<file path="config.mk">
export PLATFORM = asap7
export DESIGN_NAME = clk_sel_det
export DESIGN_NICKNAME = d
export VERILOG_FILES = /design/src/rtl/clk_sel_det.sv
export SDC_FILE = /design/constraint.sdc
export NUM_CORES = 1
export LEC_CHECK = 0
export ABC_AREA = 1
export BUFFER_PORTS_ARGS = -buffer_cell BUFx2_ASAP7_75t_R
export CORE_MARGIN = 1
export CORE_UTILIZATION = 60
export CORNER = BC
export DETAILED_ROUTE_END_ITERATION = 12
export PLACE_DENSITY = 0.81
export SLEW_MARGIN = 30
export SYNTH_ARGS = -nofsm -noshare
export SYNTH_HDL_FRONTEND = slang
export SYNTH_SLANG_ARGS = --single-unit
</file>
<file path="constraint.sdc">
# times in ps, capacitances in fF
create_clock -name pclk -period 290 [get_ports pclk]
set_input_delay 87 -clock pclk [delete_from_list [all_inputs] [get_ports pclk]]
set_output_delay 87 -clock pclk [all_outputs]
set_load 2 [all_outputs]
</file>
<file path="src/rtl/clk_sel_det.sv">
// Divided-clock period detector: measures clk_in in pclk cycles and
// decodes the divide-by-2/4/8/16 select code, with lock, error and timeout.
module clk_sel_det #(
  parameter int CNT_W    = 8,
  parameter int LOCK_CNT = 2,
  parameter int TIMEOUT  = 64
) (
  input  logic             pclk,
  input  logic             presetn,
  input  logic             clk_in,
  output logic [1:0]       sel_det,
  output logic             locked,
  output logic             err,
  output logic             no_clk,
  output logic [CNT_W-1:0] period
);

  typedef enum logic [1:0] {
    IDLE,
    MEASURE,
    LOCKED
  } state_t;

  localparam logic [CNT_W-1:0] CNT_ONE = CNT_W'(1);
  localparam logic [CNT_W-1:0] CNT_TMO = CNT_W'(TIMEOUT);
  localparam logic [3:0]       LOCK_N  = 4'(LOCK_CNT);

  state_t           state_q, state_d;
  logic             s1_q, s2_q, s3_q;
  logic [CNT_W-1:0] cnt_q, cnt_d;
  logic [CNT_W-1:0] period_q, period_d;
  logic [3:0]       match_q, match_d, match_nxt;
  logic [1:0]       sel_q, sel_d, code;
  logic             locked_q, locked_d;
  logic             err_q, err_d;
  logic             no_clk_q, no_clk_d;
  logic             rise, tmo, legal, same, hit;

  assign rise = s2_q & ~s3_q;
  assign tmo  = (cnt_q == CNT_TMO) & ~rise;
  assign same = (cnt_q == period_q);

  always_comb begin
    legal = 1'b1;
    code  = 2'd0;
    unique case (1'b1)
      cnt_q == CNT_W'(2):  code = 2'd0;
      cnt_q == CNT_W'(4):  code = 2'd1;
      cnt_q == CNT_W'(8):  code = 2'd2;
      cnt_q == CNT_W'(16): code = 2'd3;
      default:             legal = 1'b0;
    endcase
  end

  always_comb begin
    match_nxt = 4'd0;
    if (legal) match_nxt = same ? match_q + 4'd1 : 4'd1;
    hit = legal && (match_nxt >= LOCK_N);
  end

  always_comb begin
    cnt_d = cnt_q;
    if (rise) cnt_d = CNT_ONE;
    else if (cnt_q != '1) cnt_d = cnt_q + CNT_ONE;
  end

  always_ff @(posedge pclk or negedge presetn) begin
    if (!presetn) state_q <= IDLE;
    else          state_q <= state_d;
  end

  always_comb begin
    state_d = state_q;
    if (tmo) begin
      state_d = IDLE;
    end else if (rise) begin
      unique case (state_q)
        IDLE:    state_d = MEASURE;
        MEASURE: if (hit) state_d = LOCKED;
        LOCKED:  if (!(legal && same)) state_d = MEASURE;
        default: state_d = IDLE;
      endcase
    end
  end

  // A rise always beats a coincident timeout
  always_comb begin
    match_d  = match_q;
    sel_d    = sel_q;
    locked_d = locked_q;
    err_d    = 1'b0;
    no_clk_d = no_clk_q;
    period_d = period_q;
    if (tmo) begin
      no_clk_d = 1'b1;
      locked_d = 1'b0;
      match_d  = 4'd0;
    end else if (rise) begin
      no_clk_d = 1'b0;
      if (state_q != IDLE) period_d = cnt_q;
      unique case (state_q)
        MEASURE: begin
          err_d   = ~legal;
          match_d = match_nxt;
          if (hit) begin
            sel_d    = code;
            locked_d = 1'b1;
          end
        end
        LOCKED: begin
          if (!(legal && same)) begin
            locked_d = 1'b0;
            err_d    = ~legal;
            match_d  = match_nxt;
          end
        end
        default: ;
      endcase
    end
  end

  always_ff @(posedge pclk or negedge presetn) begin
    if (!presetn) begin
      s1_q     <= 1'b0;
      s2_q     <= 1'b0;
      s3_q     <= 1'b0;
      cnt_q    <= '0;
      period_q <= '0;
      match_q  <= 4'd0;
      sel_q    <= 2'd0;
      locked_q <= 1'b0;
      err_q    <= 1'b0;
      no_clk_q <= 1'b0;
    end else begin
      s1_q     <= clk_in;
      s2_q     <= s1_q;
      s3_q     <= s2_q;
      cnt_q    <= cnt_d;
      period_q <= period_d;
      match_q  <= match_d;
      sel_q    <= sel_d;
      locked_q <= locked_d;
      err_q    <= err_d;
      no_clk_q <= no_clk_d;
    end
  end

  assign sel_det = sel_q;
  assign locked  = locked_q;
  assign err     = err_q;
  assign no_clk  = no_clk_q;
  assign period  = period_q;

endmodule

</file>
==> flow_summary_export.csv, run 1 <==
group,metric,value,unit
clocking,cts_setup_buffers,0,
synth,synth.most_common_cell,"INVx1",
global_routing,grt.total_usage,6.58,%
sta,rsz0062_at_grt,"no",
floorplan,dieArea,77.4,um^2
synth,synth_top_area_share,41.0,%
global_routing,grt_pass1_vias,1520,
floorplan,io_pins,16,
sta,holdWs,32.5,ps
floorplan,rows,24,
run,max-cap-violations,0,
power_and_ir_drop,power_leakage,15.4,nW
synth,ys_types,28,
synth,ys_warn_count,1,
clocking,clock_latency,35,ps
clocking,root_buffer,"BUFx2",
global_routing,overflow,0,
clocking,cts_hold_buf,0,
clocking,clockBufferDepth,2,
synth,synth-main-ff-cell,"DFFASRHQNx1",
global_routing,grt_max_degree,31,
critical_path,crit_path_end_kind,"register",
synth,syn-cell-area,27.7,um^2
detailed_routing,wl_per_cell,1.24,um
floorplan,initial_core_util,63.4,%
floorplan,dieHeight,8.80,um
power_and_ir_drop,p_switching,0.246,mW
power_and_ir_drop,power_frac_seq,36.7,%
clocking,cts_resized,0,
sta,min_period,239,ps
synth,synth_common_cells,"INVx1, DFFASRHQNx1, NOR2x1, NAND2x1, AO21x1",
critical_path,worstPathArrival,261,ps
detailed_routing,drt_iter0_markers,11,
placement,gp_congestion,0.492,
detailed_routing,vias,1593,
placement,portBuffers,15,
outcome,status,"finished, final reports clean",
synth,seq_area_frac_synth,41.0,%
synth,synthTopCellsByArea,"DFFASRHQNx1, NOR2x1, NAND2x1",
sta,setup_tns,0,ps
final_layout,final_cells,295,
final_layout,fillCellCount,245,
floorplan,die_w,8.80,um
critical_path,critical_path_required,312,ps
power_and_ir_drop,peakVddDrop,3.15,mV
synth,post_synth.cell_area_avg,0.137,um^2
detailed_routing,routed_wl,367,um
sta,finClkSkew,2.48,ps
clocking,clkTransAtPathRegs,19,ps
detailed_routing,drt-vias-per-instance,5.40,
detailed_routing,drtPass1Iterations,2,
power_and_ir_drop,swShare,43.5,%
sta,final_max_slew_viol_count,0,
sta,fmax,4180,MHz
clocking,cts_htree_levels,2,
detailed_routing,drcViolationCount,0,
synth,netlist.top_cell.by_area,"DFFASRHQNx1",
critical_path,worstPathMaxFanout,8,
detailed_routing,ant_nets,0,
final_layout,area_growth,13.0,%
sta,max_slew_margin,71.0,%
synth,syn_inst,202,
placement,post-place-cells,289,
critical_path,path_class,"register to register",
power_and_ir_drop,p_comb_share,48.1,%
sta,tightest_slew,92.8,ps
final_layout,antennaDiodeCount,0,
synth,synth_seq_cells,30,
hold_path,hold_class,"register to register",
clocking,clock-sinks,30,
clocking,cts_tree,"done",
placement,dp_hpwl,288,um
final_layout,drive_gt1_share,25.5,%
power_and_ir_drop,clkPwrFrac,15.2,%
critical_path,r2r_slack,51,ps
global_routing,grt_pass1_wl,653,um
critical_path,start_kind,"register",
sta,setup_viol_count_final,0,
floorplan,core_area,43.7,um^2
power_and_ir_drop,powerDensity,18000,nW/um^2
final_layout,nNetsFinal,251,
power_and_ir_drop,intPower,0.319,mW
sta,timing.final.crit_share,82.5,%
sta,hold_viol_final,0,
synth,ys_async_sr_fraction,100,%
clocking,numCtsBuffers,5,
## worst paths after layout
check,from,to,cells after the start
max,cnt_q[0],match_q[2],8
min,s1_q,s2_q,1
max reg2reg,cnt_q[0],match_q[2],8
min reg2reg,s1_q,s2_q,1
max in group asynchronous,presetn,err,1
min in group asynchronous,presetn,period[5],1
## flip-flops by register name, indices dropped and copies added, names as in the netlist, 2 cells and up
register and count:
state_q 2, period 8, sel_det 2, cnt_q 8
match_q 4
## area by class of cell
class                      instances  area, um^2  area share, %
inverter                          38        1.81           5.76
clock buffer                       6       0.539           1.72
tap                               48        1.40           4.46
tie                               30        1.31           4.18
timing repair buffer              16        1.18           3.77
multi-input combinational        127        13.7           43.8
sequential                        30        11.4           36.3
## cell usage in the layout, fill, tap and decap left out
cell type | synthesis | final
AOI21x1 | 5 | 5
AND2x2 | 7 | 7
NAND2x2 | 9 | 9
OA21x2 | 5 | 5
OR3x1 | 1 | 1
NAND3x1 | 1 | 1
INVx3 | 1 | 1
AO21x2 | 3 | 3
DFFASRHQNx1 | 30 | 30
AND3x1 | 3 | 3
NAND2x1 | 24 | 24
INVx4 | 2 | 2
NOR3x1 | 2 | 2
TIEHIx1 | 1 | 30
AOI211x1 | 1 | 1
BUFx3 | 0 | 1
OAI21x1 | 9 | 9
NOR2x1 | 26 | 26
BUFx2 | 1 | 20
NOR2x2 | 4 | 4
XOR2x2 | 4 | 4
XNOR2x1 | 4 | 4
AO21x1 | 14 | 14
INVx1 | 33 | 33
INVx2 | 2 | 2
AOI221x1 | 1 | 1
BUFx8 | 0 | 1
XNOR2x2 | 4 | 4
## critical path: stages, from the launching register on
cell         delay [ps]
DFFASRHQNx1          66
NAND2x2              26
NOR2x2               15
NAND2x1              34
NAND3x1              18
OAI21x1              26
INVx4                14
OAI21x1               7
OA21x2               16
## power by group through the flow
stage	clock, mW	combinational (mW)	sequential [mW]
2_1_floorplan	0	0.255	0.198
3_3_place_gp	0	0.270	0.210
3_5_place_dp	0	0.272	0.211
4_1_cts	0.0877	0.273	0.207
5_1_grt	0.0918	0.284	0.210
6_report	0.0858	0.272	0.207
## per-stage QoR
step	worst slack [ps]	utilization, %	area (um^2)	power [mW]
5_1_grt	41.8	71.7	31.4	0.586
6_report	50.9	71.7	31.4	0.564
3_5_place_dp	56.2	70.5	30.8	0.482
4_1_cts	51.5	71.7	31.4	0.568
2_1_floorplan	75.6	-	29.0	0.453
3_3_place_gp	60.7	70.5	30.8	0.480
## routing by layer
metal	part of all wire (%)	vias to the layer above	wire length (um)	track usage (%)
M4	7.1	14	26	2.36
M2	42	857	153	15.3
M3	49	60	179	12.4
M7	0	-	0	0
M1	-	662	-	-
M5	2.2	0	8	2.19
M6	0	0	0	0
## cell families (layout without fill, tap and decap cells)
family / Yosys count / after routing / share of synthesized area [%]
simple gates: 77 / 77 / 27.8
buf+inv: 44 / 60 / 9.30
compound gates: 38 / 38 / 14.6
flops: 30 / 30 / 41.0
xor+xnor: 12 / 12 / 7.15
other cells: 1 / 30 / 0.158
Note: power is estimated with default switching activity, not from simulation.
==> run 2, diff against run 1 <==
--- a/config.mk
+++ b/config.mk
@@ -5,13 +5,13 @@
 export SDC_FILE = /design/constraint.sdc
 export NUM_CORES = 1
 export LEC_CHECK = 0
-export ABC_AREA = 1
+export ABC_AREA = 0
 export BUFFER_PORTS_ARGS = -buffer_cell BUFx2_ASAP7_75t_R
 export CORE_MARGIN = 1
-export CORE_UTILIZATION = 60
+export CORE_UTILIZATION = 53
 export CORNER = BC
 export DETAILED_ROUTE_END_ITERATION = 12
-export PLACE_DENSITY = 0.81
+export PLACE_DENSITY = 0.77
 export SLEW_MARGIN = 30
 export SYNTH_ARGS = -nofsm -noshare
 export SYNTH_HDL_FRONTEND = slang
==> constraint.sdc (replaced) <==
# times in ps, capacitances in fF
create_clock -name pclk -period 200 [get_ports pclk]
set_input_delay 60 -clock pclk [delete_from_list [all_inputs] [get_ports pclk]]
set_output_delay 60 -clock pclk [all_outputs]
set_load 2 [all_outputs]
==> run 2 against run 1 <==
  * The run now ends with setup timing unresolved
  * Count of clock-buffer cells in the layout increased by 2
  * Clock skew is 0.27 ps higher
  * Combinational power rose by 29%
  * Largest cell class unchanged
  * Highest routed layer unchanged
  * Fmax rose by 14%
  * Design area up 1.2%
  * Final cell count down 0.68%
  * Critical endpoint is now match_q[1]
  * Worst setup slack got worse by 61 ps
==> flow_summary_export.csv, run 2 <==
group,metric,value,unit
clocking,clockBufferDepth,2,
global_routing,grt_pass1_vias,1609,
final_layout,final_common_cell,"BUFx3",
synth,syn-cell-area,24.6,um^2
detailed_routing,wl_per_cell,1.50,um
hold_path,hold_class,"primary input to register",
final_layout,final-seq-area,11.4,um^2
critical_path,worstPathArrival,234,ps
power_and_ir_drop,powerDensity,24200,nW/um^2
clocking,clock_latency,37,ps
sta,min_period,210,ps
detailed_routing,drcViolationCount,0,
critical_path,startpoint,"cnt_q[7]",
run,max-cap-violations,0,
critical_path,worstPathMaxFanout,5,
detailed_routing,drtPass1Iterations,4,
clocking,root_buffer,"BUFx2",
synth,netlist.top_cell.by_area,"DFFASRHQNx1",
final_layout,final_cells,293,
critical_path,critPathMaxStageDelay,60,ps
clocking,cts_tree,"done",
floorplan,io_pins,16,
final_layout,drive_gt1_share,41.2,%
global_routing,grt.total_usage,7.34,%
synth,synth-main-ff-cell,"DFFASRHQNx1",
floorplan,die_w,8.81,um
synth,ys_types,30,
floorplan,rows,24,
critical_path,slowest_stage,"DFFASRHQNx1",
power_and_ir_drop,intPower,0.512,mW
critical_path,start_kind,"register",
critical_path,path_cells,"XOR2x2 > OR4x1 > AOI211x1 > OA211x2 > AO21x1 > AO21x2",
clocking,numCtsBuffers,5,
sta,final.setup.worst_slack,-10.2,ps
outcome,status,"finished, violations left",
clocking,cts_hold_buf,0,
synth,synth.most_common_cell,"DFFASRHQNx1",
power_and_ir_drop,p_switching,0.256,mW
final_layout,antennaDiodeCount,0,
sta,hold_viol_final,0,
critical_path,path_class,"register to register",
placement,portBuffers,15,
synth,syn_inst,168,
sta,setup_viol_count_final,10,
detailed_routing,wl_m3,224,um
detailed_routing,vias,1687,
sta,tightest_slew,95.3,ps
global_routing,overflow,0,
power_and_ir_drop,power_leakage,18.6,nW
sta,final_max_slew_viol_count,0,
critical_path,critical_path_required,224,ps
sta,holdWs,19.6,ps
final_layout,final_cell_mix,"BUFx3, DFFASRHQNx1, TIEHIx1, INVx1, BUFx2",
clocking,clock-sinks,30,
placement,gp_congestion,0.520,
synth,synth_top_area_share,46.3,%
detailed_routing,wirelength_m2,171,um
floorplan,dieHeight,8.81,um
clocking,cts_htree_levels,2,
floorplan,initial_core_util,56.2,%
critical_path,rr_startpoint,"cnt_q[7]",
hold_path,hp-start,"clk_in",
synth,synth_seq_cells,30,
clocking,clkTransAtPathRegs,21,ps
power_and_ir_drop,power,0.768,mW
synth,post_synth.cell_area_avg,0.146,um^2
synth,synthTopCellsByArea,"DFFASRHQNx1, XOR2x2, NAND2x1",
synth,seq_area_frac_synth,46.3,%
power_and_ir_drop,p_comb_share,45.7,%
power_and_ir_drop,swShare,33.4,%
power_and_ir_drop,power_frac_seq,31.9,%
detailed_routing,wl_m4,32,um
global_routing,grt_max_degree,31,
floorplan,dieArea,77.6,um^2
detailed_routing,ant_nets,0,
placement,dp_hpwl,313,um
detailed_routing,drt-vias-per-instance,5.76,
synth,ys_async_sr_fraction,100,%
outcome,violations,"setup timing",
final_layout,multi_input_area,11.4,um^2
sta,rsz0062_at_grt,"yes",
sta,fmax,4760,MHz
detailed_routing,routed_wl,440,um
sta,max_slew_margin,70.2,%
placement,place_worst_setup_slack,-9.23,ps
sta,finClkSkew,2.76,ps
final_layout,fillCellCount,220,
synth,synth_common_cells,"DFFASRHQNx1, INVx1, NAND2x1, OA21x2, XOR2x2",
power_and_ir_drop,clkPwrFrac,22.4,%
final_layout,area_growth,29.2,%
synth,ys_warn_count,1,
detailed_routing,drt_iter0_markers,28,
floorplan,core_area,43.7,um^2
power_and_ir_drop,peakVddDrop,4.34,mV
global_routing,grt_pass1_wl,721,um
sta,timing.final.crit_share,105,%
critical_path,crit_path_end_kind,"register",
final_layout,nNetsFinal,247,
placement,post-place-cells,274,
## run 2: routing by layer
metal / vias to the layer above / GRT usage, % / part of all wire (%)
M1: 675 / - / -
M2: 927 / 16.5 / 39
M3: 73 / 14.5 / 51
M4: 12 / 1.92 / 7.3
M5: 0 / 3.01 / 2.5
M6: 0 / 0 / 0
M7: - / 0 / 0
## run 2: worst paths after layout
check                              to  slack [ps]  depth (start not counted)
min                              s1_q          20                          1
max reg2reg                match_q[1]         -10                          6
min reg2reg                      s2_q          32                          1
max                        match_q[1]         -10                          6
min in group asynchronous    cnt_q[6]          35                          1
max in group asynchronous  match_q[0]         144                          1
## run 2: final cells by class
class | count | area share [%]
sequential | 30 | 35.8
tap | 48 | 4.41
inverter | 24 | 3.35
multi-input combinational | 103 | 36.0
clock buffer | 8 | 2.66
timing repair buffer | 50 | 13.6
tie | 30 | 4.13
## run 2: what timing repair did
item,CTS,global route
setup buffers,7,4
setup endpoints to repair,10,10
gates cloned,1,0
gates resized for setup,3,2
pin swaps,7,12
## run 2: critical path, delay by kind of cell, from the launching register on
kind	cells	cell delay, ps
simple gates	1	30
compound gates	4	80
xor+xnor	1	26
flops	1	60
## run 2: power groups by stage
| stage | sequential, mW | clock, mW | combinational (mW) |
|---|---|---|---|
| floorplan | 0.245 | 0 | 0.263 |
| global placement | 0.249 | 0 | 0.318 |
| detailed placement | 0.250 | 0 | 0.322 |
| CTS | 0.245 | 0.174 | 0.341 |
| global route | 0.247 | 0.182 | 0.364 |
| finish | 0.245 | 0.172 | 0.351 |
## run 2: kinds of logic (layout without fill, tap and decap cells)
kind of cell	count (synthesis)	in the layout	share of synthesized area (%)
DFF	30	30	46.3
AOI/OAI and AO/OA	35	35	15.0
xor gates and xnor gates	13	13	8.55
other	1	30	0.178
and+or+nand+nor	55	55	21.7
buffers and inverters	34	82	8.25
## run 2: stage by stage
stage / util, % / instance area, um^2 / setup TNS [ps]
6_report: 72.6 / 31.7 / -48.4
5_1_grt: 72.6 / 31.7 / -78.8
4_1_cts: 71.8 / 31.4 / -32.3
3_5_place_dp: 67.7 / 29.6 / -39.3
3_3_place_gp: 67.7 / 29.6 / -14.8
2_1_floorplan: - / 26.0 / -142
==> run 3, diff against run 2 <==
--- a/config.mk
+++ b/config.mk
@@ -11,6 +11,8 @@
 export CORE_UTILIZATION = 53
 export CORNER = BC
 export DETAILED_ROUTE_END_ITERATION = 12
+export GPL_ROUTABILITY_DRIVEN = 0
+export MAX_ROUTING_LAYER = M5
 export PLACE_DENSITY = 0.77
 export SLEW_MARGIN = 30
 export SYNTH_ARGS = -nofsm -noshare
==> run 3 against run 2 <==
  * The run still ends with setup timing unresolved
  * Final cell count is 1.4% higher
  * Clock power is 32% lower
  * Design area is 0.37% lower
  * Sequential share of layout area is 0.13 points higher
  * Register-to-register slack better by 4 ps
  * Worst setup slack better by 4.4 ps
  * Count of clock-buffer cells in the layout is 1 lower
  * Combinational power is 3% higher
  * Critical endpoint unchanged
==> flow_summary_export.csv, run 3 (synthesized netlist as in run 2, its figures left out) <==
group,metric,value,unit
outcome,status,"finished, violations left",
outcome,violations,"setup timing",
sta,setup_viol_count_final,7,
critical_path,slowest_stage,"DFFASRHQNx1",
global_routing,grt_pass1_vias,1647,
power_and_ir_drop,power_leakage,18.9,nW
detailed_routing,routed_wl,426,um
floorplan,die_w,8.81,um
power_and_ir_drop,peakVddDrop,4.52,mV
detailed_routing,vias,1751,
clocking,numCtsBuffers,5,
placement,portBuffers,15,
detailed_routing,wl_m3,222,um
run,max-cap-violations,0,
sta,fmax,4860,MHz
critical_path,start_kind,"register",
critical_path,worstPathArrival,229,ps
final_layout,area_growth,28.7,%
clocking,cts_tree,"done",
final_layout,final_cell_mix,"BUFx3, DFFASRHQNx1, TIEHIx1, INVx1, BUFx2",
sta,hold_viol_final,0,
sta,min_period,206,ps
floorplan,dieArea,77.6,um^2
clocking,root_buffer,"BUFx2",
sta,setup_tns,-25.7,ps
placement,placed_area,29.6,um^2
final_layout,final-seq-area,11.4,um^2
clocking,clock-sinks,30,
detailed_routing,wirelength_m2,164,um
detailed_routing,wl_m4,30,um
final_layout,antennaDiodeCount,0,
sta,finClkSkew,2.64,ps
detailed_routing,drt_iter0_markers,46,
final_layout,nNetsFinal,252,
detailed_routing,drtPass1Iterations,2,
sta,rsz0062_at_grt,"yes",
placement,dp_hpwl,316,um
floorplan,io_pins,16,
detailed_routing,top_layer,"M5",
hold_path,hold_class,"primary input to register",
floorplan,dieHeight,8.81,um
critical_path,critical_path_required,223,ps
placement,place_worst_setup_slack,-9.75,ps
floorplan,core_area,43.7,um^2
global_routing,grt_max_degree,31,
detailed_routing,drt-vias-per-instance,5.90,
final_layout,final_common_cell,"BUFx3",
detailed_routing,drcViolationCount,0,
floorplan,rows,24,
power_and_ir_drop,powerDensity,22900,nW/um^2
critical_path,path_cells,"BUFx3 > INVx2 > OR5x1 > AOI211x1 > OA211x2 > AO21x1 > AO21x2",
sta,tightest_slew,96.3,ps
final_layout,fillCellCount,240,
sta,max_slew_margin,69.9,%
detailed_routing,wl_per_cell,1.43,um
final_layout,design_area,31.6,um^2
sta,final_max_slew_viol_count,0,
sta,final.setup.worst_slack,-5.77,ps
clocking,cts_htree_levels,2,
sta,timing.final.crit_share,103,%
critical_path,worstPathMaxFanout,5,
detailed_routing,ant_nets,0,
critical_path,path_class,"register to register",
clocking,clockBufferDepth,2,
final_layout,multi_input_area,11.1,um^2
global_routing,grt_pass1_wl,712,um
global_routing,grt.total_usage,9.36,%
final_layout,drive_gt1_share,41.4,%
critical_path,critPathMaxStageDelay,53,ps
clocking,clock_latency,36,ps
global_routing,overflow,0,
critical_path,crit_path_end_kind,"register",
clocking,clkTransAtPathRegs,19,ps
floorplan,initial_core_util,56.2,%
## run 3: cell count changes in the layout (fill, tap and decap cells not counted)
cell / delta
AND2x2: +1
AND2x4: -1
AND5x1: +1
AND5x2: -1
BUFx12: -1
BUFx3: +5
BUFx6f: +1
BUFx8: -1
NAND2x1: +1
NAND2x2: -1
## run 3: layer usage
| layer | track usage, % | vias up |
|---|---|---|
| M1 | - | 684 |
| M2 | 15.9 | 980 |
| M3 | 14.5 | 73 |
| M4 | 2.29 | 14 |
| M5 | 2.45 | 0 |
| M6 | - | 0 |
| M7 | - | - |
## run 3: where the power goes
group          switching (mW)  internal, mW
clock                  0.0711        0.0463
combinational           0.153         0.210
sequential             0.0277         0.217
## run 3: final cells by class
class	count	area share, %
well taps	48	4.43
flip-flops and latches	30	36.0
multi-input cells	103	35.2
clock buffers	7	1.61
repair buffers	55	15.3
tie cells	30	4.15
inverters	24	3.37
## run 3: worst max-delay path, delay by kind of cell, from the launching register on
family	cells	cell delay [ps]
flip-flops	1	53
AO/OA/AOI/OAI	4	79
AND/OR/NAND/NOR	1	35
buffers and inverters	2	25
## run 3: what timing repair did
item / CTS / global route
hold buffers: 0 / 0
setup endpoints to repair: 10 / 10
gates resized for setup: 2 / 0
setup buffers: 11 / 5
pin swaps: 11 / 11
## run 3: through the flow
| stage | util (%) | total power, mW | hold WS, ps | std cells |
|---|---|---|---|---|
| 5_1_grt | 72.3 | 0.748 | 18.0 | 297 |
| 2_1_floorplan | - | 0.508 | 30.8 | 197 |
| 4_1_cts | 71.3 | 0.718 | 19.6 | 292 |
| 3_5_place_dp | 67.7 | 0.573 | 31.7 | 274 |
| 3_3_place_gp | 67.7 | 0.567 | 31.2 | 274 |
| 6_report | 72.3 | 0.724 | 20.5 | 297 |
## run 3: path summary, 6_finish.rpt
path,start,end,slack [ps],depth (start not counted)
min in group asynchronous,presetn,cnt_q[6],36,1
hold reg to reg,s1_q,s2_q,32,1
hold / removal,clk_in,s1_q,21,1
setup reg to reg,cnt_q[4],match_q[1],-6,7
setup / recovery,cnt_q[4],match_q[1],-6,7
max in group asynchronous,presetn,match_q[0],141,1
